## src/rtl/regfile_param.sv

```systemverilog
// Parametrised two-read/one-write register file with optional hardwired zero
// register, same-cycle write forwarding and a sequenced bulk-clear engine.
module regfile_param #(
   parameter int DATA_W    = 16,
   parameter int ADDR_W    = 4,
   parameter bit ZERO_REG0 = 1'b1,
   parameter bit FWD_EN    = 1'b1
) (
   input  logic              clk,
   input  logic              rst_n,
   input  logic              regWrite,
   input  logic [ADDR_W-1:0] wrReg_addr,
   input  logic [DATA_W-1:0] wr_data,
   input  logic [ADDR_W-1:0] rdReg_addr1,
   input  logic [ADDR_W-1:0] rdReg_addr2,
   output logic [DATA_W-1:0] data1,
   output logic [DATA_W-1:0] data2,
   input  logic              clr_req,
   output logic              clr_busy,
   output logic              clr_done
);

   localparam int DEPTH = 2 ** ADDR_W;
   localparam logic [ADDR_W-1:0] IDX_LAST = ADDR_W'(DEPTH - 1);
   localparam logic [ADDR_W-1:0] IDX_ONE  = ADDR_W'(1);

   typedef enum logic [1:0] {
      S_IDLE,
      S_CLEAR,
      S_DONE
   } state_t;

   state_t              r_state;
   state_t              w_next_state;
   logic [ADDR_W-1:0]   r_idx;
   logic [DATA_W-1:0]   r_mem [DEPTH];
   logic                w_idle;
   logic                w_wr_en;
   logic                w_fwd;

   assign w_idle  = (r_state == S_IDLE);
   assign w_wr_en = w_idle && regWrite && !(ZERO_REG0 && (wrReg_addr == '0));
   assign w_fwd   = FWD_EN && w_idle && regWrite;

   // NOTE: sequential state uses <= so every flop samples pre-edge values.
   always_ff @(posedge clk or negedge rst_n) begin
      if (!rst_n) begin
         r_state <= S_IDLE;
      end else begin
         r_state <= w_next_state;
      end
   end

   // NOTE: default assigned first so no path leaves w_next_state unassigned (no latch).
   always_comb begin
      w_next_state = r_state;
      case (r_state)
         S_IDLE:  if (clr_req) w_next_state = S_CLEAR;
         S_CLEAR: if (r_idx == IDX_LAST) w_next_state = S_DONE;
         S_DONE:  w_next_state = S_IDLE;
         default: w_next_state = S_IDLE;
      endcase
   end

   // Index is parked at 0 while idle, so entering CLEAR always starts at register 0.
   always_ff @(posedge clk or negedge rst_n) begin
      if (!rst_n) begin
         r_idx <= '0;
      end else if (w_idle) begin
         r_idx <= '0;
      end else if (r_state == S_CLEAR) begin
         r_idx <= r_idx + IDX_ONE;
      end
   end

   // NOTE: the array sits in the async reset because every register must read 0 out of reset; this forces flops, not RAM.
   always_ff @(posedge clk or negedge rst_n) begin
      if (!rst_n) begin
         for (int i = 0; i < DEPTH; i++) begin
            r_mem[i] <= '0;
         end
      end else if (r_state == S_CLEAR) begin
         r_mem[r_idx] <= '0;
      end else if (w_wr_en) begin
         r_mem[wrReg_addr] <= wr_data;
      end
   end

   // Zero register wins over forwarding, forwarding wins over the stored value.
   assign data1 = (ZERO_REG0 && (rdReg_addr1 == '0)) ? '0 :
                  (w_fwd && (rdReg_addr1 == wrReg_addr)) ? wr_data : r_mem[rdReg_addr1];
   assign data2 = (ZERO_REG0 && (rdReg_addr2 == '0)) ? '0 :
                  (w_fwd && (rdReg_addr2 == wrReg_addr)) ? wr_data : r_mem[rdReg_addr2];

   assign clr_busy = (r_state != S_IDLE);
   assign clr_done = (r_state == S_DONE);

endmodule

```

## config.mk

```make
export PLATFORM = asap7
export DESIGN_NAME = regfile_param
export DESIGN_NICKNAME = d
export VERILOG_FILES = /design/src/rtl/regfile_param.sv
export SDC_FILE = /design/constraint.sdc
export NUM_CORES = 1
export LEC_CHECK = 0
export BUFFER_PORTS_ARGS = -buffer_cell BUFx2_ASAP7_75t_R
export CORE_MARGIN = 0.5
export CORE_UTILIZATION = 35
export CORNER = TC
export CTS_BUF_LIST = BUFx2_ASAP7_75t_R BUFx4_ASAP7_75t_R BUFx8_ASAP7_75t_R
export DETAILED_ROUTE_END_ITERATION = 8
export MAX_ROUTING_LAYER = M5
export RECOVER_POWER = 100
export SLEW_MARGIN = 5
export SYNTH_ARGS = -nofsm -noshare
export SYNTH_HDL_FRONTEND = slang
export SYNTH_SLANG_ARGS = --single-unit
```

## constraint.sdc

```tcl
# times in ps, capacitances in fF
create_clock -name clk -period 345 [get_ports clk]
set_input_delay 34.5 -clock clk [delete_from_list [all_inputs] [get_ports clk]]
set_output_delay 34.5 -clock clk [all_outputs]
set_load 0.5 [all_outputs]
```

=== Word level (Yosys, flattened, before mapping) ===
Cells that the tools add are included.

* Flip-flop bits (word level): 262
* Output and inout bits: 34
* Logic and storage cells: 75

* Add/sub/neg operators: 1
* Order comparisons: 6
* Equal/unequal tests: 7
* Multiplexer cells: 22
* Bitwise gates (word level): 6
* Reductions and logical operators: 15

{| class="wikitable"
|+ Operator list
! operator !! number
|-
| 256-bit two-way mux || 2
|-
| 256-bit bitwise AND || 1
|-
| 256-bit bitwise mux || 1
|-
| 256-bit inverter || 1
|-
| 16-bit two-way mux || 10
|-
| 16-bit binary-select mux with 4-bit select || 2
|-
| 16-bit demux with 4-bit select || 2
|-
| 5-bit >= comparator (second input constant) || 4
|-
| 4-bit inverter with 5-bit output || 4
|-
| 4-bit logical NOT || 3
|-
| 5-bit by 1-bit less-than comparator with 1-bit output (second input constant) || 2
|-
| 4-bit equality test || 2
|-
| 4-bit two-way mux || 2
|-
| 1-bit logical AND || 6
|-
| 2-bit nonzero test || 3
|-
| 4-bit by 1-bit adder with 4-bit output (second input constant) || 1
|-
| 4-bit equality test (second input constant) || 1
|-
| 2-bit two-way mux || 2
|-
| 2-bit != test (second input constant) || 2
|-
| 2-bit one-hot mux with 2 select lines || 1
|-
| 2-bit by 1-bit equality test with 1-bit output (second input constant) || 1
|-
| 2-bit equality test (second input constant) || 1
|-
| 2-bit logical NOT || 1
|-
| 2-bit AND reduction || 1
|-
| 1-bit logical NOT || 1
|}

=== Logic depth before layout (Yosys ltp) ===
Gate-level depths: netlist of the first run.

* Depth after elaboration: 8
* Mapped depth: 7
* Gate-level depth less buffers: 5

=== Worst setup path before layout of the first run ===
Ideal clock, no wire load.

* Path kind: register -> output
* Start point: register r_state[0]
* End point: output port data1[10]
* Arrival time: 244.1 ps
* Required time: 310.5 ps
* Setup slack: 66.4 ps
* Cell stages (with the launch flop): 8
* Buffers on the path: 2
* Cells stage by stage: DFFASRHQNx1 > BUFx6f > AND3x4 > AND4x1 > AND2x2 > BUFx2 > AO221x1 > OA21x2

* Longest elaborated chain between the ends: 5

{| class="wikitable"
|+ Ends and longest elaborated chain
! item !! line !! RTL
|-
| start, declared || 33 || <nowiki>state_t r_state;</nowiki>
|-
| start signal, assigned || 50 || <nowiki>r_state <= w_next_state;</nowiki>
|-
| 2-bit logical NOT || 41 || <nowiki>assign w_idle = (r_state == S_IDLE);</nowiki>
|-
| 1-bit logical AND || 43 || <nowiki>assign w_fwd = FWD_EN && w_idle && regWrite;</nowiki>
|-
| 1-bit logical AND || 91 || <nowiki>(w_fwd && (rdReg_addr1 == wrReg_addr)) ? wr_data : r_mem[rdReg_addr1];</nowiki>
|-
| 16-bit two-way mux || 91 ||
|-
| 16-bit two-way mux || 90 || <nowiki>assign data1 = (ZERO_REG0 && (rdReg_addr1 == '0)) ? '0 :</nowiki>
|-
| end, declared || 16 || <nowiki>output logic [DATA_W-1:0] data1,</nowiki>
|}

No other way between the ends.

=== Worst setup path in the final report of the first run ===
* Start point: register r_state[0]
* End point: output port data2[13]

* Longest elaborated chain between the ends: 5

{| class="wikitable"
|+ Ends and longest elaborated chain
! item !! line !! RTL
|-
| 2-bit logical NOT || 41 ||
|-
| 1-bit logical AND || 43 ||
|-
| 1-bit logical AND || 93 || <nowiki>(w_fwd && (rdReg_addr2 == wrReg_addr)) ? wr_data : r_mem[rdReg_addr2];</nowiki>
|-
| 16-bit two-way mux || 93 ||
|-
| 16-bit two-way mux || 92 || <nowiki>assign data2 = (ZERO_REG0 && (rdReg_addr2 == '0)) ? '0 :</nowiki>
|-
| end, declared || 17 || <nowiki>output logic [DATA_W-1:0] data2,</nowiki>
|}

No other way between the ends.

==> run metrics, run 1 <==
synthesis-to-finish area growth=11.4%; period utilisation layout=1.10; Clock Latency Late Sink=84 ps; Worst VDD drop=2.71 mV; Vias=19,400; Area after DPL=261 um^2; hold path start=wr_data[6]; Fill cells=3,444; drt drc=0; M4 wire length=757 um; r2r setup slk=-24 ps; crit start category=flop; syn avg cell area=0.133 um^2; Ports=66; Inserted Clock Buffers=35; WP data arrival=345 ps; top-area cell type share of the netlist area=0.409; GPL Wtd Cong=0.637; Worst-Margin Slew=369 ps; number of max-cap violations=0; r2r endpoint=r_mem[59]; Multi-input gate area=118 um^2; Yosys cell types=34; Post-Syn Instances=1,825; clk_skew=4.78 ps; total overflow reported by the global router=0; vias in the first global route=16,700; failing checks=max-slew violations, negative setup slack; worst path cell trace=BUFx6f > NAND2x2 > OR2x6 > NOR3x2 > BUFx6f > AO221x1 > OA21x2 > BUFx3; TritonRoute pass-1 iters=5; crit-path max cell delay=68 ps; hold endpoint=r_mem[38]; Die ar.=748 um^2; synthesis-stage register bit count=262; status=finished with violations; top cells by area, synth=DFFASRHQNx1 (41%), OA211x2 (9.4%), NAND2x1 (7.4%), AO32x1 (6.9%), OA21x2 (6.9%); detailed-route wire length per cell=2.99 um; root buf cell=BUFx8; Synth Flop Type=DFFASRHQNx1; area leader, netlist=DFFASRHQNx1; Worst-path clk slew=16 ps; slowest stage cell, crit path=DFFASRHQNx1; final worst-path setup slack=-34.4 ps; Final Net Count=2,127; most frequent cell after synthesis=INVx1; Worst slew margin=-0.153; H-tree level count=2; hold path depth=2; worst min path class=primary input to flop; final hold violations=0; Post-synth top cells=INVx1 (272), DFFASRHQNx1 (262), NAND2x1 (205); routed vias/inst=8.26; Reg area=99.3 um^2; Routed Antenna Nets=0; CTS tree=built; Die W=27.4 um; RSZ-0062 raised after global routing=yes; clk buf depth=3; Final HPWL DP=4420 um; final setup fails=108; first-pass GRT wire length=10,200 um; crit-path max FO=8; sequential area share after synthesis=0.409; GR Util All Layers=0.145; area of the mapped netlist=243 um^2; M3 wire len=3610 um; Top Layer Used=M5; r2r worst-path depth=8; Core Rows=97; routed wire length=7040 um; # clock sinks=262; Crit. End Element=output pin; Initial Util=0.353; worst setup path class=flop to output pin; Yosys warnings=1; Async SR Flop Fraction=1.00; setup_tns=-1614 ps; pin count of the biggest net entering global routing=87; port buffer count=65; Post-Layout Inst Area=271 um^2; Pwr Density=9810 nW/um^2; fmax=2.64 GHz; # diodes=0; Worst R2R Start=r_state[1]; Leak=201 nW; fin crit period=379 ps; Die Span Y=27.4 um; DRC marker count from the first detailed-route iteration=587; DRT M2 WL=2480 um; share of layout cells above drive strength 1=0.303; WP data required=311 ps; pins over their slew limit=75; Core Box Area=689 um^2; most used cell, CP=BUFx6f
routing by layer:
metal / GRT usage / vias to the layer above
M7: - / -
M6: - / 0
M5: 0.0208 / 0
M4: 0.0266 / 164
M3: 0.238 / 1455
M2: 0.256 / 11000
M1: - / 6772
critical path, delay by kind of cell (launching register included):
family | cells | cell delay (ps)
buffers and inverters | 3 | 69
AOI/OAI and AO/OA | 2 | 65
DFF | 1 | 68
and+or+nand+nor | 3 | 51
state kept, by name (all words and copies together) (netlist names):
| signal | cells |
|---|---|
| r_mem | 256 |
| r_idx | 4 |
| r_state | 2 |
per-stage QoR:
stage | setup WS (ps) | hold WS (ps) | total power [W] | instances | utilization
3_5_place_dp | 20.1 | 42.7 | 0.00188 | 2285 | 0.379
2_1_floorplan | 66.4 | 13.3 | 0.00171 | 2086 | -
3_3_place_gp | 22.9 | 43.2 | 0.00187 | 2285 | 0.379
4_1_cts | -36.3 | 0.166 | 0.00265 | 2352 | 0.394
6_report | -34.4 | 5.21 | 0.00266 | 2354 | 0.393
5_1_grt | -44.8 | -0.218 | 0.00274 | 2354 | 0.393
kinds of logic after synthesis:
kind of cell | share of synthesized area
compound gates | 0.355
buf+inv | 0.106
simple gates | 0.125
flops | 0.409
xor+xnor | 0.00528
other cells | 0.000180
repair_timing:
| item | in CTS | in global routing |
|---|---|---|
| resized for setup | 45 | 5 |
| hold buffers | 11 | 0 |
| endpoints found under the setup margin | 32 | 32 |
| cloned | 1 | 0 |
| pin swaps | 8 | 4 |
| hold endpoints to repair | 76 | 0 |
| setup buffers | 2 | 2 |
report_power, final:
part / internal, W / total, W / switching, W / leakage, nW
sequential: 0.000836 / 0.000961 / 0.000125 / 37.4
clock: 0.000433 / 0.000766 / 0.000333 / 10.7
combinational: 0.000419 / 0.000928 / 0.000509 / 153
total: 0.00169 / 0.00266 / 0.000967 / 201
placed cells by master, fill, tap and decap left out, drive strengths merged, types with 5 or more instances in the layout:
master / instances
AO221: 31
OR4: 5
AO22: 96
INV: 278
BUF: 200
OA211: 195
TIEHI: 262
AO21: 127
AND3: 10
AO32: 144
OA21: 164
NAND2: 206
OA33: 5
OR3: 10
DFFASRHQN: 262
NOR2: 93
worst max path at each step:
stage / from / end / cells past startpoint
floorplan: r_state[0] / data1[10] / 7
global placement: rdReg_addr1[0] / data1[5] / 7
detailed placement: rdReg_addr1[0] / data1[5] / 7
CTS: r_state[1] / data2[6] / 8
global route: r_state[0] / data2[6] / 8
finish: r_state[0] / data2[13] / 8
area by class of cell:
class / count / area share
inverters: 274 / 0.0443
clock buffers: 49 / 0.0290
clock inverters: 4 / 0.000915
multi-input cells: 1109 / 0.436
repair buffers: 151 / 0.0540
tie cells: 262 / 0.0423
flip-flops and latches: 262 / 0.367
well taps: 243 / 0.0262
Note: power is estimated with default switching activity, not from simulation.
==> inputs of run 2 (changes only) <==
Settings changed: ABC_AREA set to 1, TNS_END_PERCENT set to 10.
==> run metrics, run 2 <==
Ports=66 (unchanged); first-pass GRT wire length=12,400 um (+22%); critical path capture point=data1[12]; Yosys cell types=34 (unchanged); Async SR Flop Fraction=1.00 (unchanged); commonest non-fill, non-tap cell in the layout=NAND2x1; fin crit period=374 ps (-5.13 ps); Leak=216 nW (+7.2%); number of max-cap violations=0 (unchanged); Vias=21,300 (+9.8%); final worst-path setup slack=-29.2 ps (+5.13 ps); Initial Util=0.355 (+0.00198); Core Rows=103 (+6.2%); port buffer count=65 (unchanged); most flop-heavy register=r_mem; final setup fails=32 (-70%); Routed Antenna Nets=0 (unchanged); share of layout cells above drive strength 1=0.164 (-0.139); period utilisation layout=1.08 (-0.0149); area leader, netlist=DFFASRHQNx1; failing checks=max-slew violations, negative setup slack; root buf cell=BUFx8; vias in the first global route=18,600 (+11%); Post-synth top cells=NAND2x1 (413), OAI21x1 (276), DFFASRHQNx1 (262); Final Net Count=2,396 (+13%); Inserted Clock Buffers=37 (+5.7%); Clock Latency Late Sink=84 ps (about the same); most frequent cells in the layout=NAND2x1 (413), OAI21x1 (276), DFFASRHQNx1 (262), TIEHIx1 (262), AOI21x1 (256); Worst-Margin Slew=412 ps (+42.8 ps); routed wire length=8700 um (+24%); clk buf depth=3 (unchanged); GPL Wtd Cong=0.685 (+7.5%); WP data arrival=340 ps (-5 ps); fmax=2.67 GHz (+1.4%); Final Util=0.396 (+0.00289); number of flip-flops in the largest register=256 (unchanged); CTS tree=built; Final HPWL DP=6140 um (+39%); # diodes=0 (unchanged); Yosys warnings=1 (unchanged); DRC marker count from the first detailed-route iteration=501 (-15%); crit-path max FO=12 (+4); Die W=29.1 um (+6.4%); Pwr Density=12,000 nW/um^2 (+22%); syn avg cell area=0.135 um^2 (+1.0%); drt drc=0 (unchanged); Die Span Y=29.1 um (+6.4%); r2r worst-path depth=8 (unchanged); total overflow reported by the global router=0 (unchanged); status=finished with violations; worst setup path start=r_state[0]; M3 Use GR=0.253 (+0.0159); M2 usage in global routing=0.284 (+0.0283); TritonRoute pass-1 iters=4 (-1); WP data required=311 ps (about the same); Core Box Area=779 um^2 (+13%); Post-Syn Instances=2,056 (+13%); sequential area share after synthesis=0.359 (-0.0496); Synth Flop Type=DFFASRHQNx1; crit start category=flop; Worst slew margin=-0.286 (-0.134); Worst R2R Start=r_state[0]; area of the mapped netlist=277 um^2 (+14%); r2r setup slk=10 ps (+34 ps); top-area cell type share of the netlist area=0.359 (-0.0496); top cells by area, synth=DFFASRHQNx1 (36%), NAND2x1 (13%), OAI21x1 (12%), AOI21x1 (11%), NOR2x1 (5.9%); r2r endpoint=r_mem[22]; hold path depth=4 (+2); Crit. End Element=output pin; Largest regs=r_mem (256), r_idx (4), r_state (2); H-tree level count=2 (unchanged); GR Util All Layers=0.159 (+0.0138); Worst-path clk slew=15 ps (about the same); synthesis-to-finish area growth=11.6%; pins over their slew limit=160 (+110%); GR Util M4=0.0331 (+0.00654); routed vias/inst=8.06 (-2.4%); busiest grt layer=M2; Worst VDD drop=3.42 mV (+26%); worst setup path class=flop to output pin; most frequent cell after synthesis=NAND2x1; clk_skew=3.84 ps (-0.941 ps); pin count of the biggest net entering global routing=81 (-6.9%); Hold Slack=5.78 ps (+0.569 ps); detailed-route wire length per cell=3.28 um (+9.8%); # clock sinks=262 (unchanged); worst min path class=primary input to flop; RSZ-0062 raised after global routing=yes; synthesis-stage register bit count=262 (unchanged); final hold violations=0 (unchanged); Die ar.=847 um^2 (+13%)
==> run 2: cell families after synthesis <==
family                 share of synthesized area
AND/OR/NAND/NOR                            0.241
AO/OA/AOI/OAI                              0.329
XOR/XNOR                                 0.00464
buffers and inverters                     0.0669
other                                   0.000158
flip-flops                                 0.359
==> run 2: final cells by class <==
cell class,instances,area (um^2)
Clock buffer,58,9.13
Clock inverter,8,0.496
Fill cell,3931,471
Inverter,93,4.43
Multi-Input combinational cell,1526,159
Sequential cell,262,99.3
Tap cell,258,7.52
Tie cell,262,11.5
Timing Repair Buffer,182,17.6
==> run 2: timing repair <==
action / CTS / global route
endpoints found under the hold margin: 67 / 0
endpoints found under the setup margin: 32 / 32
gates resized for setup: 16 / 9
hold buffers: 12 / 0
pin swaps: 5 / 2
cloned: 0 / 0
setup buffers: 4 / 2
==> run 2: where the power goes <==
part,total (W),switching (W),internal (W)
Combinational,0.00131,0.000788,0.000524
Clock,0.000863,0.000360,0.000503
Sequential,0.00152,0.000378,0.00114
Total,0.00369,0.00153,0.00216
==> run 2: through the flow <==
| stage | instances | instance area (um^2) | setup TNS (ps) | setup WS (ps) | power [W] |
|---|---|---|---|---|---|
| 2_1_floorplan | 2317 | 288 | 0 | 29.4 | 0.00251 |
| 4_1_cts | 2647 | 309 | -949 | -36.5 | 0.00368 |
| 5_1_grt | 2649 | 309 | -1101 | -42.5 | 0.00381 |
| 3_3_place_gp | 2565 | 297 | 0 | 22.4 | 0.00280 |
| 3_5_place_dp | 2565 | 297 | 0 | 20.0 | 0.00282 |
| 6_report | 2649 | 309 | -625 | -29.2 | 0.00369 |
==> run 2: worst min-delay path by stage <==
stage	slack, ps	startpoint	to
after global routing	2	wr_data[14]	r_mem[14]
after global placement	48	rst_n	r_mem[164]
after floorplan	13	rst_n	r_idx[0]
final	6	wr_data[14]	r_mem[14]
after detailed placement	49	rst_n	r_mem[161]
after CTS	1	wr_data[14]	r_mem[14]
==> run 2: routing by layer <==
layer	vias to the layer above	wire, um
M1	7248	-
M2	12500	3090
M3	1491	4380
M4	129	1040
M5	0	194
M6	0	0
M7	-	0
==> run 2: critical path, cell delays in order (launching register included) <==
cell         delay [ps]
DFFASRHQNx1          72
NAND3x2              33
NOR3x1               29
NAND2x2              21
BUFx6f               26
OAI21x1              14
AOI21x1              29
BUFx3                25
